`config.mk`:
```
export PLATFORM = ihp-sg13g2
export DESIGN_NAME = dcache_stage
export DESIGN_NICKNAME = d
export VERILOG_FILES = /design/src/rtl/dcache_pkg.sv /design/src/rtl/dcache_array.sv /design/src/rtl/dcache_stage.sv
export SDC_FILE = /design/constraint.sdc
export NUM_CORES = 1
export LEC_CHECK = 0
export BUFFER_PORTS_ARGS = -buffer_cell sg13g2_buf_2
export CORE_ASPECT_RATIO = 0.75
export CORE_MARGIN = 20
export CORE_UTILIZATION = 52
export DETAILED_ROUTE_END_ITERATION = 7
export PLACE_DENSITY = 0.72
export SKIP_LAST_GASP = 1
export SYNTH_ARGS = -nofsm -noshare
export SYNTH_HDL_FRONTEND = slang
export SYNTH_HIERARCHICAL = 1
export SYNTH_SLANG_ARGS = --single-unit
export TNS_END_PERCENT = 1
```
`constraint.sdc`:
```
create_clock -name clk -period 3.1 [get_ports clk]
set_clock_uncertainty 0.15 [all_clocks]
set_input_delay 0.465 -clock clk [delete_from_list [all_inputs] [get_ports clk]]
set_output_delay 0.465 -clock clk [all_outputs]
set_load 0.02 [all_outputs]
```
`src/rtl/dcache_pkg.sv`:
```
// rtl/dcache_pkg.sv - shared encodings, FSM states and address-split helpers for dcache_stage
package dcache_pkg;

  // ldSt_enable encodings; 2'b11 is treated like LS_NONE by the stage
  localparam logic [1:0] LS_NONE  = 2'b00;
  localparam logic [1:0] LS_LOAD  = 2'b01;
  localparam logic [1:0] LS_STORE = 2'b10;

  // Cache-stage FSM states
  typedef enum logic [1:0] {
    ST_IDLE    = 2'd0,
    ST_FILL    = 2'd1,
    ST_STORE   = 2'd2,
    ST_RESPOND = 2'd3
  } state_t;

  // Word offset inside a line (wpl is a power of two)
  function automatic logic [31:0] addr_offset(input logic [31:0] addr, input int unsigned wpl);
    return addr & (wpl - 1);
  endfunction

  // Line index (lines and wpl are powers of two)
  function automatic logic [31:0] addr_index(input logic [31:0] addr, input int unsigned lines,
                                             input int unsigned wpl);
    return (addr / wpl) & (lines - 1);
  endfunction

  // Tag: everything above the offset and index fields
  function automatic logic [31:0] addr_tag(input logic [31:0] addr, input int unsigned lines,
                                           input int unsigned wpl);
    return addr / (wpl * lines);
  endfunction

endpackage

```
`src/rtl/dcache_array.sv`:
```
// rtl/dcache_array.sv - flop-based valid/tag/data storage with combinational lookup
module dcache_array
  import dcache_pkg::*;
#(
  parameter int DATA_W = 16,
  parameter int ADDR_W = 16,
  parameter int LINES  = 8,
  parameter int WPL    = 4
) (
  input  logic              clk,
  input  logic              reset,
  input  logic [ADDR_W-1:0] lookup_addr,
  output logic              hit,
  output logic [DATA_W-1:0] read_word,
  input  logic              word_we,
  input  logic [ADDR_W-1:0] word_addr,
  input  logic [DATA_W-1:0] word_data,
  input  logic              tag_set,
  input  logic [ADDR_W-1:0] tag_addr
);

  localparam int OFF_W = $clog2(WPL);
  localparam int IDX_W = $clog2(LINES);
  localparam int TAG_W = ADDR_W - OFF_W - IDX_W;
  localparam int WORDS = LINES * WPL;

  logic [LINES-1:0]  valid;
  logic [TAG_W-1:0]  tags  [LINES];
  logic [DATA_W-1:0] words [WORDS];

  logic [IDX_W-1:0] lk_idx;
  logic [OFF_W-1:0] lk_off;
  logic [TAG_W-1:0] lk_tag;
  logic [IDX_W-1:0] wr_idx;
  logic [OFF_W-1:0] wr_off;
  logic [IDX_W-1:0] tg_idx;
  logic [TAG_W-1:0] tg_tag;

  // Split the lookup, word-write and tag-set addresses into their fields
  always_comb begin
    lk_idx = IDX_W'(addr_index(32'(lookup_addr), LINES, WPL));
    lk_off = OFF_W'(addr_offset(32'(lookup_addr), WPL));
    lk_tag = TAG_W'(addr_tag(32'(lookup_addr), LINES, WPL));
    wr_idx = IDX_W'(addr_index(32'(word_addr), LINES, WPL));
    wr_off = OFF_W'(addr_offset(32'(word_addr), WPL));
    tg_idx = IDX_W'(addr_index(32'(tag_addr), LINES, WPL));
    tg_tag = TAG_W'(addr_tag(32'(tag_addr), LINES, WPL));
  end

  // Combinational hit detection and word read
  always_comb begin
    hit       = valid[lk_idx] && (tags[lk_idx] == lk_tag);
    read_word = words[{lk_idx, lk_off}];
  end

  // Valid bits: cleared by reset, set only once a line is completely filled
  always_ff @(posedge clk or posedge reset) begin
    if (reset) begin
      valid <= '0;
    end else if (tag_set) begin
      valid[tg_idx] <= 1'b1;
    end
  end

  // Tag storage, written together with the valid bit
  always_ff @(posedge clk) begin
    if (tag_set) begin
      tags[tg_idx] <= tg_tag;
    end
  end

  // Data storage, written by fill beats and store hits
  always_ff @(posedge clk) begin
    if (word_we) begin
      words[{wr_idx, wr_off}] <= word_data;
    end
  end

endmodule

```
`src/rtl/dcache_stage.sv`:
```
// rtl/dcache_stage.sv - direct-mapped write-through cache stage; DCACHE_STATS_EN adds hit/miss counters
module dcache_stage
  import dcache_pkg::*;
#(
  parameter int DATA_W = 16,
  parameter int ADDR_W = 16,
  parameter int REG_W  = 3,
  parameter int ROB_W  = 3,
  parameter int LINES  = 8,
  parameter int WPL    = 4,
  parameter int CNT_W  = 16
) (
  input  logic              clk,
  input  logic              reset,
  input  logic              enable_cache,
  input  logic              valid_input,
  input  logic [1:0]        ldSt_enable,
  input  logic [ADDR_W-1:0] tlb_result,
  input  logic [DATA_W-1:0] dataReg,
  input  logic [REG_W-1:0]  destReg_addr_input,
  input  logic              we_input,
  input  logic [1:0]        bp_input,
  input  logic [ROB_W-1:0]  tail_rob_input,
  output logic [DATA_W-1:0] cache_result,
  output logic [REG_W-1:0]  destReg_addr_output,
  output logic              we_output,
  output logic [1:0]        bp_output,
  output logic [ROB_W-1:0]  tail_rob_output,
  output logic              valid_output,
  output logic              stall,
  output logic              mem_req,
  output logic              mem_we,
  output logic [ADDR_W-1:0] mem_addr,
  output logic [DATA_W-1:0] mem_wdata,
  input  logic              mem_ack,
  input  logic [DATA_W-1:0] mem_rdata
`ifdef DCACHE_STATS_EN
  ,
  output logic [CNT_W-1:0]  hit_count,
  output logic [CNT_W-1:0]  miss_count
`endif
);

  localparam int OFF_W = $clog2(WPL);

  state_t state;

  // Request captured at the accepting edge and replayed in RESPOND
  logic [ADDR_W-1:0] pend_addr;
  logic [DATA_W-1:0] pend_data;
  logic [DATA_W-1:0] pend_word;
  logic [REG_W-1:0]  pend_dest;
  logic              pend_we;
  logic [1:0]        pend_bp;
  logic [ROB_W-1:0]  pend_tail;
  logic [OFF_W-1:0]  beat_cnt;

  logic              accept;
  logic              is_load;
  logic              is_store;
  logic              beat_done;
  logic              last_beat;
  logic [ADDR_W-1:0] line_base;
  logic [ADDR_W-1:0] lookup_addr;
  logic              hit;
  logic [DATA_W-1:0] read_word;
  logic              word_we;
  logic [DATA_W-1:0] word_data;
  logic              tag_set;

  // Request decode; the array looks at the live address in IDLE and the pending one otherwise
  always_comb begin
    accept      = valid_input & enable_cache & ~stall;
    is_load     = (ldSt_enable == LS_LOAD);
    is_store    = (ldSt_enable == LS_STORE);
    beat_done   = mem_req & mem_ack;
    last_beat   = (beat_cnt == OFF_W'(WPL - 1));
    line_base   = {tlb_result[ADDR_W-1:OFF_W], {OFF_W{1'b0}}};
    lookup_addr = (state == ST_IDLE) ? tlb_result : pend_addr;
  end

  // Array write controls: fill beats always write, a store writes only if its line is resident
  always_comb begin
    word_we   = 1'b0;
    word_data = mem_rdata;
    tag_set   = 1'b0;
    if (state == ST_FILL) begin
      word_we = beat_done;
      tag_set = beat_done & last_beat;
    end else if (state == ST_STORE) begin
      word_we   = beat_done & hit;
      word_data = mem_wdata;
    end
  end

  dcache_array #(
    .DATA_W (DATA_W),
    .ADDR_W (ADDR_W),
    .LINES  (LINES),
    .WPL    (WPL)
  ) u_array (
    .clk         (clk),
    .reset       (reset),
    .lookup_addr (lookup_addr),
    .hit         (hit),
    .read_word   (read_word),
    .word_we     (word_we),
    .word_addr   (mem_addr),
    .word_data   (word_data),
    .tag_set     (tag_set),
    .tag_addr    (pend_addr)
  );

  // FSM, memory handshake, pending capture and output registers
  always_ff @(posedge clk or posedge reset) begin
    if (reset) begin
      state               <= ST_IDLE;
      stall               <= 1'b0;
      mem_req             <= 1'b0;
      mem_we              <= 1'b0;
      mem_addr            <= '0;
      mem_wdata           <= '0;
      cache_result        <= '0;
      destReg_addr_output <= '0;
      we_output           <= 1'b0;
      bp_output           <= '0;
      tail_rob_output     <= '0;
      valid_output        <= 1'b0;
      pend_addr           <= '0;
      pend_data           <= '0;
      pend_word           <= '0;
      pend_dest           <= '0;
      pend_we             <= 1'b0;
      pend_bp             <= '0;
      pend_tail           <= '0;
      beat_cnt            <= '0;
    end else begin
      case (state)
        ST_IDLE: begin
          if (accept) begin
            if (is_load && hit) begin
              cache_result        <= read_word;
              destReg_addr_output <= destReg_addr_input;
              we_output           <= we_input;
              bp_output           <= bp_input;
              tail_rob_output     <= tail_rob_input;
              valid_output        <= 1'b1;
            end else if (is_load || is_store) begin
              pend_addr    <= tlb_result;
              pend_data    <= dataReg;
              pend_word    <= dataReg;
              pend_dest    <= destReg_addr_input;
              pend_we      <= we_input;
              pend_bp      <= bp_input;
              pend_tail    <= tail_rob_input;
              valid_output <= 1'b0;
              stall        <= 1'b1;
              mem_req      <= 1'b1;
              beat_cnt     <= '0;
              if (is_load) begin
                state    <= ST_FILL;
                mem_we   <= 1'b0;
                mem_addr <= line_base;
              end else begin
                state     <= ST_STORE;
                mem_we    <= 1'b1;
                mem_addr  <= tlb_result;
                mem_wdata <= dataReg;
              end
            end else begin
              cache_result        <= tlb_result;
              destReg_addr_output <= destReg_addr_input;
              we_output           <= we_input;
              bp_output           <= bp_input;
              tail_rob_output     <= tail_rob_input;
              valid_output        <= 1'b1;
            end
          end else if (enable_cache) begin
            valid_output <= 1'b0;
          end
        end

        ST_FILL: begin
          if (beat_done) begin
            if (beat_cnt == pend_addr[OFF_W-1:0]) begin
              pend_word <= mem_rdata;
            end
            if (last_beat) begin
              mem_req <= 1'b0;
              state   <= ST_RESPOND;
            end else begin
              beat_cnt <= beat_cnt + OFF_W'(1);
              mem_addr <= mem_addr + ADDR_W'(1);
            end
          end
        end

        ST_STORE: begin
          if (beat_done) begin
            mem_req <= 1'b0;
            mem_we  <= 1'b0;
            state   <= ST_RESPOND;
          end
        end

        ST_RESPOND: begin
          if (enable_cache) begin
            cache_result        <= pend_word;
            destReg_addr_output <= pend_dest;
            we_output           <= pend_we;
            bp_output           <= pend_bp;
            tail_rob_output     <= pend_tail;
            valid_output        <= 1'b1;
            stall               <= 1'b0;
            state               <= ST_IDLE;
          end
        end

        default: begin
          state <= ST_IDLE;
          stall <= 1'b0;
        end
      endcase
    end
  end

`ifdef DCACHE_STATS_EN
  // Saturating hit/miss counters for accepted loads; stores are not counted
  always_ff @(posedge clk or posedge reset) begin
    if (reset) begin
      hit_count  <= '0;
      miss_count <= '0;
    end else if (accept && is_load) begin
      if (hit) begin
        if (hit_count != {CNT_W{1'b1}}) hit_count <= hit_count + CNT_W'(1);
      end else begin
        if (miss_count != {CNT_W{1'b1}}) miss_count <= miss_count + CNT_W'(1);
      end
    end
  end
`endif

endmodule

```
`ihp-sg13g2_excerpts/config.mk`:
```
# From ihp-sg13g2/config.mk (excerpt)
# A value set with ?= is a default, which the design's own settings replace.
export DONT_USE_CELLS += \
sg13g2_lgcp_1 \
sg13g2_sighold \
sg13g2_slgcp_1 \
sg13g2_dfrbp_2
export CORE_MARGIN ?= 17.5
export PLACE_DENSITY ?= 0.65
export MIN_ROUTING_LAYER    ?= Metal2
export MAX_ROUTING_LAYER    ?= Metal5
```
`ihp-sg13g2_excerpts/tech.lef`:
```
# From ihp-sg13g2/lef/sg13g2_tech.lef (excerpt)
LAYER Metal1
  TYPE ROUTING ;
  DIRECTION HORIZONTAL ;
  PITCH 0.42 ;
  WIDTH 0.16 ;
END Metal1
LAYER Metal2
  TYPE ROUTING ;
  DIRECTION VERTICAL ;
  PITCH 0.48 ;
  WIDTH 0.20 ;
END Metal2
LAYER Metal3
  TYPE ROUTING ;
  DIRECTION HORIZONTAL ;
  PITCH 0.42 ;
  WIDTH 0.20 ;
END Metal3
LAYER Metal4
  TYPE ROUTING ;
  DIRECTION VERTICAL ;
  PITCH 0.48 ;
  WIDTH 0.20 ;
END Metal4
LAYER Metal5
  TYPE ROUTING ;
  DIRECTION HORIZONTAL ;
  PITCH 0.42 ;
  WIDTH 0.20 ;
END Metal5
# From ihp-sg13g2/lef/sg13g2_stdcell.lef (excerpt)
SITE CoreSite
  CLASS CORE ;
  SIZE 0.48 BY 3.78 ;
END CoreSite
```
`ihp-sg13g2_excerpts/setRC.tcl`:
```
# From ihp-sg13g2/setRC.tcl (excerpt)
# kohm/um and pF/um, for estimates until the routed wires are extracted.
set_layer_rc -layer Metal2 -resistance 2.53519E-03 -capacitance 1.69121E-04
set_layer_rc -layer Metal3 -resistance 1.54329E-03 -capacitance 1.82832E-04
set_layer_rc -layer Metal4 -resistance 6.31424E-04 -capacitance 1.66454E-04
set_layer_rc -layer Metal5 -resistance 6.84051E-04 -capacitance 8.57431E-05
set_wire_rc -signal -resistance 2.07259E-03 -capacitance 1.73072E-04
set_wire_rc -clock -resistance 2.48603E-03 -capacitance 1.44812E-04
```
`ihp-sg13g2_excerpts/cells.lib`:
```
/* An excerpt, not the whole library; the values are those that the flow read. Cells: for some kinds
   of gate, the type with the most instances after synthesis (run 1). Some cells of the worst setup
   path after layout (run 1) are included. Delay tables are given for some arcs of that path, cut to
   the rows and columns near its slews and loads. Where several tables fit an arc's edges, the
   slowest sets its delay; tables that set no delay on this path are left out. Further tables are
   examples, with their first few index points only. Other cells, attributes and tables are omitted.
   */
/* ihp-sg13g2/lib/sg13g2_stdcell_typ_1p20V_25C.lib */
library (sg13g2_stdcell_typ_1p20V_25C) {
  delay_model : table_lookup;
  capacitive_load_unit (1,pf);
  leakage_power_unit : "1pW";
  time_unit : "1ns";
  voltage_unit : "1V";
  input_threshold_pct_fall : 50;
  input_threshold_pct_rise : 50;
  nom_temperature : 25;
  nom_voltage : 1.2;
  output_threshold_pct_fall : 50;
  output_threshold_pct_rise : 50;
  slew_lower_threshold_pct_fall : 20;
  slew_lower_threshold_pct_rise : 20;
  slew_upper_threshold_pct_fall : 80;
  slew_upper_threshold_pct_rise : 80;
  operating_conditions (sg13g2_stdcell_typ_1p20V_25C) {
    process : 1;
    temperature : 25;
    voltage : 1.2;
  }
  power_lut_template (POWER_7x7ds1) {
    variable_1 : input_transition_time;
    variable_2 : total_output_net_capacitance;
  }
  lu_table_template (TIMING_DELAY_7x7ds1) {
    variable_1 : input_net_transition;
    variable_2 : total_output_net_capacitance;
  }
  power_lut_template (passive_POWER_7x1ds1) {
    variable_1 : input_transition_time;
  }
  cell (sg13g2_buf_1) {
    area : 7.2576;
    cell_leakage_power : 110.317;
    pin (X) {
      direction : "output";
      function : "A";
    }
    pin (A) {
      direction : "input";
      capacitance : 0.00226339;
    }
  }
  cell (sg13g2_buf_2) {
    area : 9.072;
    pin (X) {
      direction : "output";
      function : "A";
      timing () {
        related_pin : "A";
        timing_sense : positive_unate;
        timing_type : combinational;
        cell_rise (TIMING_DELAY_7x7ds1) {
          index_1 ("0.0186, 0.0966, 0.174, 0.3294");
          index_2 ("0.001, 0.0468, 0.078");
          values ( \
            "0.0560683, 0.126202, 0.169967", \
            "0.0935084, 0.164723, 0.20844", \
            "0.117733, 0.190429, 0.234213", \
            "0.152792, 0.229717, 0.272788" \
          );
        }
      }
    }
    pin (A) {
      direction : "input";
      capacitance : 0.00261926;
    }
  }
  cell (sg13g2_dfrbpq_1) {
    area : 48.9888;
    cell_leakage_power : 510.516;
    pin (Q) {
      direction : "output";
      function : "IQ";
    }
    pin (CLK) {
      direction : "input";
      capacitance : 0.00276968;
      internal_power () {
        rise_power (passive_POWER_7x1ds1) {
          index_1 ("0.0186, 0.0966, 0.174");
          values ( \
            "0.0110468, 0.0106605, 0.0106869" \
          );
        }
      }
    }
    pin (D) {
      direction : "input";
      capacitance : 0.00141962;
    }
    pin (RESET_B) {
      direction : "input";
      capacitance : 0.00508666;
    }
    ff (IQ,IQN) {
      clear : "RESET_B'";
      clocked_on : "CLK";
      next_state : "D";
    }
  }
  cell (sg13g2_dfrbpq_2) {
    area : 50.8032;
    pin (Q) {
      direction : "output";
      function : "IQ";
      timing () {
        related_pin : "CLK";
        timing_sense : non_unate;
        timing_type : rising_edge;
        cell_fall (TIMING_DELAY_7x7ds1) {
          index_1 ("0.0186, 0.0966");
          index_2 ("0.001, 0.0468");
          values ( \
            "0.166796, 0.229169", \
            "0.204373, 0.266674" \
          );
        }
      }
    }
    pin (CLK) {
      direction : "input";
      capacitance : 0.00277906;
    }
    pin (D) {
      direction : "input";
      capacitance : 0.00142328;
    }
    pin (RESET_B) {
      direction : "input";
      capacitance : 0.00513072;
    }
    ff (IQ,IQN) {
      clear : "RESET_B'";
      clocked_on : "CLK";
      next_state : "D";
    }
  }
  cell (sg13g2_inv_2) {
    area : 7.2576;
    pin (Y) {
      direction : "output";
      function : "!(A)";
      timing () {
        related_pin : "A";
        timing_sense : negative_unate;
        timing_type : combinational;
        cell_fall (TIMING_DELAY_7x7ds1) {
          index_1 ("0.0186, 0.0966, 0.174");
          index_2 ("0.001, 0.0468");
          values ( \
            "0.0173028, 0.0716669", \
            "0.0342181, 0.117249", \
            "0.0429622, 0.15119" \
          );
        }
      }
    }
    pin (A) {
      direction : "input";
      capacitance : 0.00567488;
    }
  }
  cell (sg13g2_mux2_1) {
    area : 18.144;
    cell_leakage_power : 246.339;
    pin (X) {
      direction : "output";
      function : "(!S*A0)+(S*A1)";
      internal_power () {
        related_pin : "S";
        rise_power (POWER_7x7ds1) {
          index_1 ("0.0186, 0.0966");
          index_2 ("0.001, 0.0234, 0.039");
          values ( \
            "0.00907677, 0.00945737, 0.00948487", \
            "0.00898543, 0.00934673, 0.00940513" \
          );
        }
      }
    }
    pin (A0) {
      direction : "input";
      capacitance : 0.00278055;
    }
    pin (A1) {
      direction : "input";
      capacitance : 0.00288461;
    }
    pin (S) {
      direction : "input";
      capacitance : 0.00505031;
    }
  }
  cell (sg13g2_mux4_1) {
    area : 38.1024;
    pin (X) {
      direction : "output";
      function : "(A0*(!S0*!S1))+(A1*(S0*!S1))+(A2*(!S0*S1))+(A3*(S0*S1))";
      timing () {
        related_pin : "S0";
        timing_sense : negative_unate;
        timing_type : combinational;
        when : "(A2 * !A3 * S1)";
        cell_rise (TIMING_DELAY_7x7ds1) {
          index_1 ("0.0186, 0.0966");
          index_2 ("0.001, 0.0234");
          values ( \
            "0.175779, 0.256402", \
            "0.21308, 0.294029" \
          );
        }
      }
    }
    pin (A0) {
      direction : "input";
      capacitance : 0.0027824;
    }
    pin (A1) {
      direction : "input";
      capacitance : 0.00275974;
    }
    pin (A2) {
      direction : "input";
      capacitance : 0.00278105;
    }
    pin (A3) {
      direction : "input";
      capacitance : 0.00284281;
    }
    pin (S0) {
      direction : "input";
      capacitance : 0.00824878;
    }
    pin (S1) {
      direction : "input";
      capacitance : 0.00501805;
    }
  }
  cell (sg13g2_nor2_1) {
    area : 7.2576;
    cell_leakage_power : 82.9235;
    pin (Y) {
      direction : "output";
      function : "!(A+B)";
    }
    pin (A) {
      direction : "input";
      capacitance : 0.00304068;
    }
    pin (B) {
      direction : "input";
      capacitance : 0.00291906;
    }
  }
  cell (sg13g2_nor4_2) {
    area : 21.7728;
    pin (Y) {
      direction : "output";
      function : "!(A+B+C+D)";
      timing () {
        related_pin : "B";
        timing_sense : negative_unate;
        timing_type : combinational;
        cell_rise (TIMING_DELAY_7x7ds1) {
          index_1 ("0.0186, 0.0966");
          index_2 ("0.001, 0.0468, 0.078");
          values ( \
            "0.106402, 0.381209, 0.565723", \
            "0.131772, 0.407908, 0.592791" \
          );
        }
      }
    }
    pin (A) {
      direction : "input";
      capacitance : 0.00575888;
    }
    pin (B) {
      direction : "input";
      capacitance : 0.00571716;
    }
    pin (C) {
      direction : "input";
      capacitance : 0.00567206;
    }
    pin (D) {
      direction : "input";
      capacitance : 0.00553397;
    }
  }
  cell (sg13g2_o21ai_1) {
    area : 9.072;
    cell_leakage_power : 126.64;
    pin (Y) {
      direction : "output";
      function : "!((A1+A2)*B1)";
      timing () {
        related_pin : "A2";
        timing_sense : negative_unate;
        timing_type : combinational;
        cell_rise (TIMING_DELAY_7x7ds1) {
          index_1 ("0.0186, 0.0966");
          index_2 ("0.001, 0.0234");
          values ( \
            "0.0584838, 0.216364", \
            "0.0878974, 0.251992" \
          );
        }
      }
    }
    pin (A1) {
      direction : "input";
      capacitance : 0.00337155;
    }
    pin (A2) {
      direction : "input";
      capacitance : 0.0033406;
    }
    pin (B1) {
      direction : "input";
      capacitance : 0.00320963;
    }
  }
  cell (sg13g2_xnor2_1) {
    area : 14.5152;
    pin (Y) {
      direction : "output";
      function : "!(A^B)";
      timing () {
        related_pin : "A";
        timing_sense : non_unate;
        timing_type : combinational;
        cell_rise (TIMING_DELAY_7x7ds1) {
          index_1 ("0.0186, 0.0966");
          index_2 ("0.001, 0.0234");
          values ( \
            "0.0543961, 0.186415", \
            "0.0819378, 0.218583" \
          );
        }
      }
    }
    pin (A) {
      direction : "input";
      capacitance : 0.00562179;
    }
    pin (B) {
      direction : "input";
      capacitance : 0.00508831;
    }
  }
}
```
=== Cells and area after synthesis (run 1), for the excerpt's cell types ===
{| class="wikitable"
|+ Instances and area
! cell type !! count !! total area (um2)
|-
| mux2_1 || 788 || 14297.5
|-
| dfrbpq_1 || 714 || 34978.0
|-
| mux4_1 || 171 || 6515.5
|-
| buf_1 || 93 || 675.0
|-
| nor2_1 || 61 || 442.7
|-
| o21ai_1 || 56 || 508.0
|-
| buf_2 || 39 || 353.8
|-
| xnor2_1 || 11 || 159.7
|-
| nor4_2 || 1 || 21.8
|-
| other types (28) || 343 || 4573.6
|-
| total || 2277 || 62525.5
|}

=== Worst setup path after layout (run 1), arc by arc ===
With extracted wires. A load is pins plus wire; the timer also models wire resistance, so a delay can differ from the table's value at that load.

* Kind: register to register
* Clock arrival at the launching flip-flop: 0.3389 ns

{| class="wikitable"
|+ Arc by arc
! cell type !! arc !! edge in and out !! input wire delay (ns) !! input slew (ns) !! output load (pF) !! cell delay (ns) !! arrival at the output (ns)
|-
| dfrbpq_2 || CLK -> Q || rise -> fall || 0.0000 || 0.0246 || 0.0106 || 0.1828 || 0.5216
|-
| nor2_2 || A -> Y || fall -> rise || 0.0001 || 0.0299 || 0.0266 || 0.1198 || 0.6416
|-
| buf_1 || A -> X || rise -> rise || 0.0004 || 0.1244 || 0.0064 || 0.1066 || 0.7485
|-
| mux2_1 || S -> X || rise -> fall || 0.0001 || 0.0386 || 0.0100 || 0.1736 || 0.9222
|-
| buf_8 || A -> X || fall -> fall || 0.0001 || 0.0544 || 0.0528 || 0.0975 || 1.0198
|-
| buf_16 || A -> X || fall -> fall || 0.0024 || 0.0354 || 0.0538 || 0.0803 || 1.1025
|-
| mux4_1 || S0 -> X || fall -> rise || 0.0008 || 0.0259 || 0.0103 || 0.2127 || 1.3160
|-
| mux2_1 || A1 -> X || rise -> rise || 0.0002 || 0.0612 || 0.0092 || 0.1192 || 1.4353
|-
| xnor2_1 || A -> Y || rise -> rise || 0.0001 || 0.0542 || 0.0158 || 0.1552 || 1.5907
|-
| nand2_1 || B -> Y || rise -> fall || 0.0004 || 0.1557 || 0.0070 || 0.1021 || 1.6932
|-
| nor4_2 || B -> Y || fall -> rise || 0.0000 || 0.0645 || 0.0194 || 0.2316 || 1.9248
|-
| buf_2 || A -> X || rise -> rise || 0.0006 || 0.2191 || 0.0166 || 0.1529 || 2.0784
|-
| inv_2 || A -> Y || rise -> fall || 0.0003 || 0.0506 || 0.0082 || 0.0346 || 2.1133
|-
| o21ai_1 || A2 -> Y || fall -> rise || 0.0001 || 0.0233 || 0.0041 || 0.0819 || 2.1952
|-
| and2_2 || B -> X || rise -> rise || 0.0000 || 0.0894 || 0.0168 || 0.1438 || 2.3390
|-
| buf_2 || A -> X || rise -> rise || 0.0003 || 0.0533 || 0.0120 || 0.0896 || 2.4290
|-
| nand3b_1 || C -> Y || rise -> fall || 0.0001 || 0.0363 || 0.0122 || 0.1347 || 2.5637
|-
| buf_8 || A -> X || fall -> fall || 0.0002 || 0.1438 || 0.0590 || 0.1356 || 2.6995
|-
| nor2_1 || A -> Y || fall -> rise || 0.0010 || 0.0404 || 0.0070 || 0.0839 || 2.7844
|-
| buf_2 || A -> X || rise -> rise || 0.0000 || 0.1067 || 0.0748 || 0.2053 || 2.9898
|-
| mux2_1 || S -> X || rise -> fall || 0.0036 || 0.1586 || 0.0045 || 0.1994 || 3.1928
|}

* Data arrival time: 3.1928 ns
* Data required time: 3.1682 ns
* Path slack: -0.0246 ns

==> results of run 1 <==
-- worst reg2reg max path, stage delays in order (launching register included) --
cell and delay (ps):
dfrbpq_2 180, nor2_2 120, buf_1 110, mux2_1 170, buf_8 100, buf_16 80, mux4_1 210, mux2_1 120
xnor2_1 160, nand2_1 100, nor4_2 230, buf_2 150, inv_2 30, o21ai_1 80, and2_2 140, buf_2 90
nand3b_1 130, buf_8 140, nor2_1 80, buf_2 210, mux2_1 200
-- power by group through the flow --
stage          clock network (mW)  registers (mW)  logic, mW
2_1_floorplan                   0            15.5       6.68
3_3_place_gp                    0            15.5       8.67
3_5_place_dp                    0            15.6       8.75
4_1_cts                      8.12            15.5       8.80
5_1_grt                      8.45            15.6       9.37
6_report                     8.10            15.5       8.87
-- metal layers --
layer   track usage (%)  wire length (um)
Metal3            17.91             57340
Metal4          0.02229              1306
Metal5                0                60
Metal2            23.13             61070
-- per-stage QoR --
step	TNS [ps]	instance area, um2	instances	util (%)	hold slack [ps]
floorplan	0	66870	2876	-	112.5
CTS	-541.8	74080	3242	62.84	100.6
global placement	-97350	68870	3125	58.42	124.8
detailed placement	-60090	68870	3125	58.42	127.8
global route	-41710	74460	3254	63.16	112.4
finish	-233.8	74460	3254	63.16	140.4
-- registers in the layout, summed over array words and instances (netlist names), 8 cells and up --
| name | count |
|---|---|
| mem_wdata | 16 |
| u_array/valid | 8 |
| pend_addr | 16 |
| cache_result | 16 |
| u_array/tags | 88 |
| mem_addr | 16 |
| u_array/words | 512 |
| pend_word | 16 |
-- cell usage after synthesis, drive strengths merged --
cell type / number / area [um2]
nor3: 5 / 59.88
nor2b: 10 / 94.35
o21ai: 56 / 508.0
mux4: 171 / 6516
a22oi: 14 / 151.9
nor4: 2 / 32.66
dfrbpq: 714 / 34980
xor2: 2 / 29.03
xnor2: 11 / 159.7
tiehi: 1 / 7.258
and2: 13 / 117.9
nor2: 68 / 518.9
nand2: 35 / 261.3
a21o: 6 / 76.20
and4: 2 / 29.03
and3: 3 / 38.10
nand3: 20 / 181.4
mux2: 788 / 14300
a21oi: 40 / 368.3
buf: 250 / 3518
a221oi: 1 / 14.52
or2: 11 / 99.79
nand2b: 28 / 264.9
nand4: 6 / 65.32
nand3b: 4 / 50.80
inv: 16 / 87.09
-- kinds of logic (layout without fill, tap and decap cells) --
logic type / after synthesis / after routing
AO/OA/AOI/OAI: 117 / 117
other: 1 / 600
multiplexers: 959 / 959
XOR/XNOR: 13 / 13
AND/OR/NAND/NOR: 207 / 207
buffers and inverters: 266 / 644
flip-flops: 714 / 714
-- final cells by class --
cell class | count | share of cell area [%]
tie | 600 | 5.848
clock buffer | 114 | 6.945
sequential | 714 | 46.98
timing repair buffer | 514 | 7.861
inverter | 16 | 0.1194
multi-input combinational | 1296 | 32.25
-- worst paths after layout --
kind                                             endpoint                startpoint  depth (start not counted)  slack (ps)
max                        u_array/words[9][12]$_DFFE_PP_      state[0]$_DFFE_PP0P_                         20         -20
max in group asynchronous  tail_rob_output[0]$_DFFE_PP0P_                     reset                          5        1590
max reg2reg                u_array/words[9][12]$_DFFE_PP_      state[0]$_DFFE_PP0P_                         20         -20
min                              valid_output$_DFFE_PP0P_  valid_output$_DFFE_PP0P_                          2         140
min in group asynchronous    u_array/valid[7]$_DFFE_PP0P_                     reset                          2         410
min reg2reg                      valid_output$_DFFE_PP0P_  valid_output$_DFFE_PP0P_                          2         140
-- repair_timing --
action	CTS	global route
pin swaps	2	10
setup buffers	3	12
endpoints found under the setup margin	498	526
resized for setup	4	53
-- cell usage in the layout, fill, tap and decap left out, types with 3 or more instances in the layout --
cell      netlist  routed
dfrbpq_1      714     713
xnor2_1        11      11
nand3_1        20      20
nor3_1          3       3
o21ai_1        56      56
nor2_2          7      26
nand3b_1        4       4
buf_1          93     229
mux4_1        171     171
buf_2          39     190
or2_1          11      11
a22oi_1        14      14
and2_1         13      12
nand4_1         6       6
tiehi           1     600
nand2_1        33      32
nand2b_1       26      26
a21o_1          6       6
buf_16          4     139
buf_4          42      35
mux2_1        788     788
nor2b_1         9       8
nand2_2         2       3
a21oi_1        39      39
inv_1          16      15
nor2_1         61      42
and3_1          3       3
buf_8          72      35
==> key figures, run 1 <==
Die
  – Tap cell count: 0
  – Rows: 78
  – Num ports: 125
  – Full die area: 149900 um2
  – Die height: 340.3 um
  – Starting Density: 53.04%
  – Die span in x: 440.4 um
  – Core area: 117900 um2

Worst setup path
  – Crit-path cells: nor2_2, buf_1, mux2_1, buf_8, buf_16, mux4_1, mux2_1, xnor2_1, nand2_1, nor4_2, buf_2, inv_2, o21ai_1, and2_2, buf_2, nand3b_1, buf_8, nor2_1, buf_2, mux2_1
  – Crit. End Element: flop
  – Critical path fanouts, max: 8
  – CP Launch Type: flop
  – CP bufs+invs: 8
  – Crit Path Class: reg2reg
  – Largest stage delay on the critical path: 230 ps
  – CP delay by family, top: buffers and inverters
  – Crit path required time: 3170 ps
  – Worst Path Arrival: 3190 ps
  – Slowest-stage cell, CP: nor4_2

Logic synthesis
  – Flops & latches, synth: 714
  – Syn Inst Count: 2277
  – Mapped Area: 62530 um2
  – Yosys warns: 4
  – Distinct cells, synth: 37
  – Post-synthesis mux area share: 33.29%
  – Xor/xnor share of the synthesized area: 0.3018%
  – Syn avg cell area: 27.46 um2
  – Post-synthesis simple-gate area fraction: 2.902%
  – Combinational family with the most area after synthesis: multiplexers
  – Seq/Total Area, Yosys: 55.94%
  – Compound-Gate Fraction of Synth Area: 1.790%

Routing
  – DRC: 0
  – 1st-pass router iterations: 5
  – Total length of routed wires: 119800 um
  – ANT nets after route: 0
  – Vias: 20240
  – Via density: 6.221
  – Initial DRC count: 926
  – Wire per inst: 36.81 um

Power
  – Final Power: 32.45 mW
  – Reg power frac: 47.7%
  – Switching share of power: 22.22%
  – Pwr/cell area: 435.7 nW/um2
  – LEAKAGE: 3315 nW
  – Clk pwr share: 25.0%
  – Share of total power in combinational logic: 27.3%
  – Worst VDD drop: 6.721 mV
  – Psw: 7.211 mW
  – Internal power: 25.23 mW

Cells and area
  – Storage element area: 34980 um2
  – Fill cells: 5155
  – Area of the multi-input gates: 24010 um2
  – Antenna fix cells: 0
  – Area delta synth->final: 19.09%
  – Fraction of layout instances using a drive strength above 1: 13.49%
  – Count of nets after finishing: 3313

STA
  – Slew Viols, Final: 0
  – Least-Margin Pin Slew: 438.5 ps
  – Final setup fails: 26
  – RSZ-0062 raised after global routing: yes
  – FMAX: 320.0 MHz
  – Max-slew headroom: 82.51%
  – Max-fanout violation count: 1
  – Crit path setup slack, layout: -24.65 ps
  – Crit path time final: 3125 ps
  – Final cycle utilization of the critical path: 100.8%
  – Fin. Hold Viols: 0

Global route
  – First-pass GRT wire length: 177600 um
  – Vias in the first global route: 22630
  – Largest net degree at the start of global routing: 17
  – Initial antenna violation count: 0
  – GRT Residual Overflow: 0
  – Total GRT Usage: 10.16%

Placed design
  – GPL Wtd Cong: 0.5099
  – DPL Wire Length: 91830 um
  – Port Buffer Count: 124
  – Pre-CTS setup slack: -183.6 ps

Clock tree
  – Worst-path clk slew: 30 ps
  – CTS Root Cell: buf_16
  – Worst skew pair latency: 340 ps
  – Hold-fix buffers at CTS: 0
  – CTS max path bufs: 3
  – CTS Sinks: 714
  – CTS tree: built
  – TritonCTS Buffers: 107
  – H-tree Lvls: 4

Min path
  – HP Class: reg2reg

Outcome
  – Failing checks: max-fanout violations, negative setup slack
  – Outcome: finished with violations

Job
  – Max_cap viols: 0
(Power assumes the default switching activity.)
==> run 2, diff against run 1 <==
--- a/config.mk
+++ b/config.mk
@@ -11,6 +11,7 @@
 export CORE_UTILIZATION = 52
 export DETAILED_ROUTE_END_ITERATION = 7
 export PLACE_DENSITY = 0.72
+export SETUP_SLACK_MARGIN = 0.1
 export SKIP_LAST_GASP = 1
 export SYNTH_ARGS = -nofsm -noshare
 export SYNTH_HDL_FRONTEND = slang
==> run 2 against run 1 <==
The run still ends with max-fanout violations, negative setup slack unresolved. Sequential power barely moved. Final cell count rose by 1.1%. Via count rose by 0.83%. Non-clock buffer count rose by 37. Utilization rose by 0.40 points. First-iteration DRC count rose by 5.2%. Maximum frequency fell by 1.3%. Power rose by 0.43%. Final area rose by 0.64%. Register-to-register slack got worse by 40 ps. Critical path type unchanged.
==> key figures, run 2 (synthesized netlist as in run 1, its figures left out) <==
Outcome
  – Outcome: finished with violations (unchanged)
  – Failing checks: max-fanout violations, negative setup slack (unchanged)

Global route
  – Initial antenna violation count: 0 (unchanged)
  – Total GRT Usage: 10.21% (was 10.16%)
  – Vias in the first global route: 22790 (was 22630)
  – First-pass GRT wire length: 178500 um (was 177600 um)
  – GRT Residual Overflow: 0 (unchanged)
  – Largest net degree at the start of global routing: 17 (unchanged)

Worst setup path
  – CP bufs+invs: 8 (unchanged)
  – Crit-path cells: nor2_2, buf_2, mux2_1, buf_8, buf_16, mux4_1, mux2_1, xnor2_1, nand4_1, nor4_2, buf_2, inv_2, o21ai_1, and2_2, nor2b_2, nand2b_1, buf_4, nor2_2, buf_2, buf_2, mux2_1 (was nor2_2, buf_1, mux2_1, buf_8, buf_16, mux4_1, mux2_1, xnor2_1, nand2_1, nor4_2, buf_2, inv_2, o21ai_1, and2_2, buf_2, nand3b_1, buf_8, nor2_1, buf_2, mux2_1)
  – Largest stage delay on the critical path: 260 ps (was 230 ps)
  – CP delay by family, top: simple AND/OR/NAND/NOR gates (was buffers and inverters)
  – CP Launch Type: flop (unchanged)
  – Critical path depth in cells: 21 (was 20)
  – CP dominant cell by count: buf_2
  – Reg2Reg Depth: 21 (was 20)
  – Crit path required time: 3160 ps (was 3170 ps)
  – Crit Path Class: reg2reg (unchanged)
  – Crit. End Element: flop (unchanged)
  – Slowest-stage cell, CP: nor4_2 (unchanged)
  – Critical path fanouts, max: 8 (unchanged)
  – Worst Path Arrival: 3230 ps (was 3190 ps)

Die
  – Core area: 117900 um2 (unchanged)
  – Num ports: 125 (unchanged)
  – Tap cell count: 0 (unchanged)
  – Starting Density: 53.04% (unchanged)
  – Die height: 340.3 um (unchanged)
  – Die span in x: 440.4 um (unchanged)
  – Full die area: 149900 um2 (unchanged)
  – Rows: 78 (unchanged)

Min path
  – HP Class: reg2reg (unchanged)
  – Worst hold path depth: 1 (was 2)

Routing
  – 1st-pass router iterations: 5 (unchanged)
  – Wire length on Metal4: 1628 um (was 1306 um)
  – Vias: 20410 (was 20240)
  – Total length of routed wires: 120700 um (was 119800 um)
  – WL Metal2: 61330 um (was 61070 um)
  – Wire per inst: 36.68 um (was 36.81 um)
  – DRC: 0 (unchanged)
  – ANT nets after route: 0 (unchanged)
  – Via density: 6.202 (was 6.221)
  – Initial DRC count: 974 (was 926)
  – Metal3 WL: 57750 um (was 57340 um)

STA
  – Crit path time final: 3166 ps (was 3125 ps)
  – Setup_tns: -3643 ps (was -233.8 ps)
  – Max-fanout violation count: 1 (unchanged)
  – Fin. Hold Viols: 0 (unchanged)
  – Final setup fails: 220 (was 26)
  – Crit path setup slack, layout: -65.80 ps (was -24.65 ps)
  – Max-slew headroom: 81.29% (was 82.51%)
  – Slew Viols, Final: 0 (unchanged)
  – FMAX: 315.9 MHz (was 320.0 MHz)
  – RSZ-0062 raised after global routing: yes (unchanged)
  – Least-Margin Pin Slew: 469.2 ps (was 438.5 ps)
  – Final cycle utilization of the critical path: 102.1% (was 100.8%)
  – Final hold slack: 140.8 ps (was 140.4 ps)

Placed design
  – Pre-CTS setup slack: -183.6 ps (unchanged)
  – DPL Wire Length: 91830 um (unchanged)
  – Placement Cell Area: 68870 um2 (unchanged)
  – Placed cell count: 3125 (unchanged)
  – GPL Wtd Cong: 0.5099 (unchanged)
  – Port Buffer Count: 124 (unchanged)

Cells and area
  – Most frequent cells in the layout: 788 x mux2_1, 713 x dfrbpq_1, 600 x tiehi (unchanged)
  – Fin cells: 3291 (was 3254)
  – Final instance area: 74930 um2 (was 74460 um2)
  – Fraction of layout instances using a drive strength above 1: 13.95% (was 13.49%)
  – Max reg flops: 512 (unchanged)
  – Register with the most flip-flops: u_array/words (unchanged)
  – Antenna fix cells: 0 (unchanged)
  – Commonest non-fill, non-tap cell in the layout: mux2_1 (unchanged)
  – Util after Layout: 63.56% (was 63.16%)
  – Largest registers: u_array/words: 512 flops, u_array/tags: 88 flops (unchanged)
  – Area delta synth->final: 19.85% (was 19.09%)
  – Count of nets after finishing: 3350 (was 3313)

Clock tree
  – CTS Root Cell: buf_16 (unchanged)
  – H-tree Lvls: 4 (unchanged)
  – Worst skew pair latency: 340 ps (about the same)
  – CTS Sinks: 714 (unchanged)
  – CTS max path bufs: 3 (unchanged)
  – TritonCTS Buffers: 107 (unchanged)
  – Worst-path clk slew: 30 ps (about the same)
  – CTS tree: built (unchanged)

Power
  – Worst VDD drop: 6.738 mV (was 6.721 mV)
  – LEAKAGE: 3295 nW (was 3315 nW)
  – Final Power: 32.58 mW (was 32.45 mW)
  – Pwr/cell area: 434.8 nW/um2 (was 435.7 nW/um2)

Job
  – Max_cap viols: 0 (unchanged)
==> run 2: report_power, final <==
group          internal (mW)  total [mW]  switching (mW)
registers               14.8        15.5           0.698
clock network           5.33        8.10            2.76
logic                   5.20        9.01            3.81
==> run 2: area by class of cell <==
| type | count | area (um2) |
|---|---|---|
| flip-flops and latches | 714 | 34980 |
| multi-input cells | 1296 | 24040 |
| inverters | 16 | 88.91 |
| fillers | 5122 | 42950 |
| repair buffers | 551 | 6298 |
| tie cells | 600 | 4355 |
| clock buffers | 114 | 5171 |
==> run 2: worst paths after layout <==
| path | startpoint | endpoint | slack, ps |
|---|---|---|---|
| min in group asynchronous | reset | u_array/valid[7]$_DFFE_PP0P_ | 410 |
| max | state[0]$_DFFE_PP0P_ | u_array/words[4][5]$_DFFE_PP_ | -70 |
| max reg2reg | state[0]$_DFFE_PP0P_ | u_array/words[4][5]$_DFFE_PP_ | -70 |
| max in group asynchronous | reset | tail_rob_output[0]$_DFFE_PP0P_ | 1620 |
| min reg2reg | u_array/valid[0]$_DFFE_PP0P_ | u_array/valid[0]$_DFFE_PP0P_ | 140 |
| min | u_array/valid[0]$_DFFE_PP0P_ | u_array/valid[0]$_DFFE_PP0P_ | 140 |
==> run 2: layer usage <==
metal,vias to the layer above,GRT usage (%),part of all wire (%)
Metal2,9670,23.26,51
Metal3,284,17.98,48
Metal4,0,0.03900,1.3
Metal1,10460,-,-
Metal5,-,0,0
==> run 2: timing repair <==
action	4_1_cts	5_1_grt
pin swaps	8	8
hold buffers	0	0
gates resized for setup	44	51
endpoints found under the setup margin	518	605
cloned	0	0
setup buffers	32	20
==> run 3, diff against run 2 <==
--- a/config.mk
+++ b/config.mk
@@ -6,7 +6,7 @@
 export NUM_CORES = 1
 export LEC_CHECK = 0
 export BUFFER_PORTS_ARGS = -buffer_cell sg13g2_buf_2
-export CORE_ASPECT_RATIO = 0.75
+export CAP_MARGIN = 20
 export CORE_MARGIN = 20
 export CORE_UTILIZATION = 52
 export DETAILED_ROUTE_END_ITERATION = 7
==> run 3 against run 2 <==
The flow finishes with violations (max-fanout violations). Via count down 1.5%. Worst hold slack worse by 2.0 ps. Sequential share of layout area up 0.47 points. Setup slack better by 190 ps. Utilization down 1.3 points. Maximum frequency up 6.6%. First-iteration DRC count down 12%. Wire length down 6.5%. Final area down 1.0%. Critical path depth down 1. Critical endpoint is now u_array/words[21][12]$_DFFE_PP_. Largest power group unchanged.
==> key figures, run 3 (synthesized netlist as in run 1, its figures left out) <==
Cells and area
  – Fin cells: 3239 (was 3291)
  – Max reg flops: 512 (unchanged)
  – Area delta synth->final: 18.65% (was 19.85%)
  – Most frequent cells in the layout: 787 x mux2_1, 714 x dfrbpq_1, 600 x tiehi (was 788 x mux2_1, 713 x dfrbpq_1, 600 x tiehi)
  – Util after Layout: 62.23% (was 63.56%)
  – Storage element area: 34980 um2 (about the same)
  – Commonest non-fill, non-tap cell in the layout: mux2_1 (unchanged)
  – Fraction of layout instances using a drive strength above 1: 13.09% (was 13.95%)
  – Fill cells: 5278 (was 5122)
  – Final instance area: 74190 um2 (was 74930 um2)
  – Antenna fix cells: 0 (unchanged)
  – Count of nets after finishing: 3298 (was 3350)
  – Area of the multi-input gates: 24010 um2 (was 24040 um2)
  – Largest registers: u_array/words: 512 flops, u_array/tags: 88 flops (unchanged)
  – Register with the most flip-flops: u_array/words (unchanged)

Clock tree
  – Worst skew pair latency: 340 ps (about the same)
  – CTS Sinks: 714 (unchanged)
  – Worst-path clk slew: 20 ps (was 30 ps)
  – CTS tree: built (unchanged)
  – CTS Root Cell: buf_16 (unchanged)
  – H-tree Lvls: 4 (unchanged)
  – CTS max path bufs: 3 (unchanged)
  – TritonCTS Buffers: 107 (unchanged)

Placed design
  – Placed cell count: 3113 (was 3125)
  – DPL Wire Length: 86860 um (was 91830 um)
  – Port Buffer Count: 124 (unchanged)
  – Placement Cell Area: 68640 um2 (was 68870 um2)
  – GPL Wtd Cong: 0.4692 (was 0.5099)

Worst setup path
  – Worst Path Arrival: 3040 ps (was 3230 ps)
  – Crit Path Class: reg2reg (unchanged)
  – R2r endpoint: u_array/words[21][12]$_DFFE_PP_ (was u_array/words[4][5]$_DFFE_PP_)
  – CP Launch Type: flop (unchanged)
  – CP delay by family, top: buffers and inverters (was simple AND/OR/NAND/NOR gates)
  – Crit-path cells: nor2_2, mux2_1, buf_8, buf_2, mux4_1, mux2_1, xnor2_1, nand3_1, nor4_2, buf_2, inv_2, o21ai_1, and2_2, buf_2, nand3b_1, buf_8, nor2_1, buf_2, buf_16, mux2_1 (was nor2_2, buf_2, mux2_1, buf_8, buf_16, mux4_1, mux2_1, xnor2_1, nand4_1, nor4_2, buf_2, inv_2, o21ai_1, and2_2, nor2b_2, nand2b_1, buf_4, nor2_2, buf_2, buf_2, mux2_1)
  – R2R setup slack: 130 ps (was -70 ps)
  – Reg2Reg Depth: 20 (was 21)
  – Largest stage delay on the critical path: 230 ps (was 260 ps)
  – Crit. End Element: flop (unchanged)
  – CP bufs+invs: 8 (unchanged)
  – Worst r2r src: state[0]$_DFFE_PP0P_ (unchanged)
  – Slowest-stage cell, CP: mux2_1 (was nor4_2)
  – Critical path fanouts, max: 8 (unchanged)
  – Crit path required time: 3170 ps (was 3160 ps)
  – CP dominant cell by count: buf_2 (unchanged)

STA
  – Least-Margin Pin Slew: 463.2 ps (was 469.2 ps)
  – Fin. Hold Viols: 0 (unchanged)
  – Max-fanout violation count: 1 (unchanged)
  – Setup_tns: 0 ps (was -3643 ps)
  – RSZ-0062 raised after global routing: yes (unchanged)
  – Crit path time final: 2971 ps (was 3166 ps)
  – Final cycle utilization of the critical path: 95.84% (was 102.1%)
  – Final setup fails: 0 (was 220)
  – Max-slew headroom: 81.53% (was 81.29%)
  – Slew Viols, Final: 0 (unchanged)
  – FMAX: 336.6 MHz (was 315.9 MHz)

Die
  – Die span in x: 386.8 um (was 440.4 um)
  – Tap cell count: 0 (unchanged)
  – Full die area: 149600 um2 (was 149900 um2)
  – Die height: 386.8 um (was 340.3 um)
  – Starting Density: 52.45% (was 53.04%)
  – Core area: 119200 um2 (was 117900 um2)
  – Rows: 91 (was 78)
  – Num ports: 125 (unchanged)

Power
  – Share of total power in combinational logic: 26.6% (was 27.6%)
  – Clk pwr share: 25.1% (was 24.9%)
  – LEAKAGE: 3407 nW (was 3295 nW)
  – Switching share of power: 21.66% (was 22.32%)
  – Pwr/cell area: 432.0 nW/um2 (was 434.8 nW/um2)
  – Reg power frac: 48.3% (was 47.5%)
  – Internal power: 25.10 mW (was 25.31 mW)
  – Final Power: 32.05 mW (was 32.58 mW)
  – Worst VDD drop: 10.75 mV (was 6.738 mV)
  – Psw: 6.940 mW (was 7.272 mW)

Routing
  – Total length of routed wires: 112800 um (was 120700 um)
  – 1st-pass router iterations: 5 (unchanged)
  – ANT nets after route: 0 (unchanged)
  – Via density: 6.207 (was 6.202)
  – Initial DRC count: 853 (was 974)
  – DRC: 0 (unchanged)
  – Vias: 20100 (was 20410)
  – Wire per inst: 34.83 um (was 36.68 um)

Outcome
  – Failing checks: max-fanout violations (was max-fanout violations, negative setup slack)
  – Outcome: finished with violations (unchanged)

Global route
  – GRT Residual Overflow: 0 (unchanged)
  – Vias in the first global route: 22110 (was 22790)
  – Total GRT Usage: 9.687% (was 10.21%)
  – Largest net degree at the start of global routing: 17 (unchanged)
  – Initial antenna violation count: 0 (unchanged)
  – First-pass GRT wire length: 169100 um (was 178500 um)

Min path
  – HP Class: reg2reg (unchanged)
  – Worst hold path startpoint: u_array/valid[0]$_DFFE_PP0P_ (unchanged)
  – Hold Path End: u_array/valid[0]$_DFFE_PP0P_ (unchanged)
  – Worst hold path depth: 1 (unchanged)

Job
  – Max_cap viols: 0 (unchanged)
-- run 3: worst max-delay path by stage --
stage / slack (ps) / endpoint / cells after the start / from
2_1_floorplan: 390 / u_array/words[2][10]$_DFFE_PP_ / 18 / tlb_result[2]
3_3_place_gp: -190 / u_array/words[11][14]$_DFFE_PP_ / 18 / tlb_result[4]
3_5_place_dp: -160 / u_array/words[11][10]$_DFFE_PP_ / 18 / tlb_result[4]
4_1_cts: 6 / u_array/words[30][14]$_DFFE_PP_ / 18 / state[1]$_DFFE_PP0P_
5_1_grt: -40 / u_array/words[8][5]$_DFFE_PP_ / 20 / state[0]$_DFFE_PP0P_
6_report: 130 / u_array/words[21][12]$_DFFE_PP_ / 20 / state[0]$_DFFE_PP0P_
-- run 3: repair_timing --
item	in CTS	in global routing
setup buffers	2	10
pin swaps	2	8
hold buffers	0	0
endpoints found under the setup margin	512	526
gates resized for setup	11	34
-- run 3: layout make-up --
type | count | area share (%)
inverter | 16 | 0.1198
multi-input combinational | 1296 | 32.37
sequential | 714 | 47.15
clock buffer | 114 | 6.970
timing repair buffer | 499 | 7.528
tie | 600 | 5.870
-- run 3: per-stage QoR --
stage	hold slack [ps]	setup slack, ps
after floorplan	112.5	393.0
after global placement	124.9	-190.6
after detailed placement	129.1	-164.9
after CTS	66.08	6.373
after global routing	53.68	-43.60
final	138.7	128.9
-- run 3: power groups by stage --
stage	combinational (mW)	clock [mW]	sequential, mW
6_report	8.54	8.04	15.5
5_1_grt	9.04	8.42	15.6
4_1_cts	8.49	8.09	15.5
3_5_place_dp	8.45	0	15.6
3_3_place_gp	8.35	0	15.5
2_1_floorplan	6.68	0	15.5
-- run 3: per-layer routing --
metal	vias to the layer above	routed length, um	track usage, %
Metal5	-	3	0
Metal4	2	2060	0.05056
Metal3	291	50710	15.91
Metal2	9446	60060	23.50
Metal1	10360	-	-
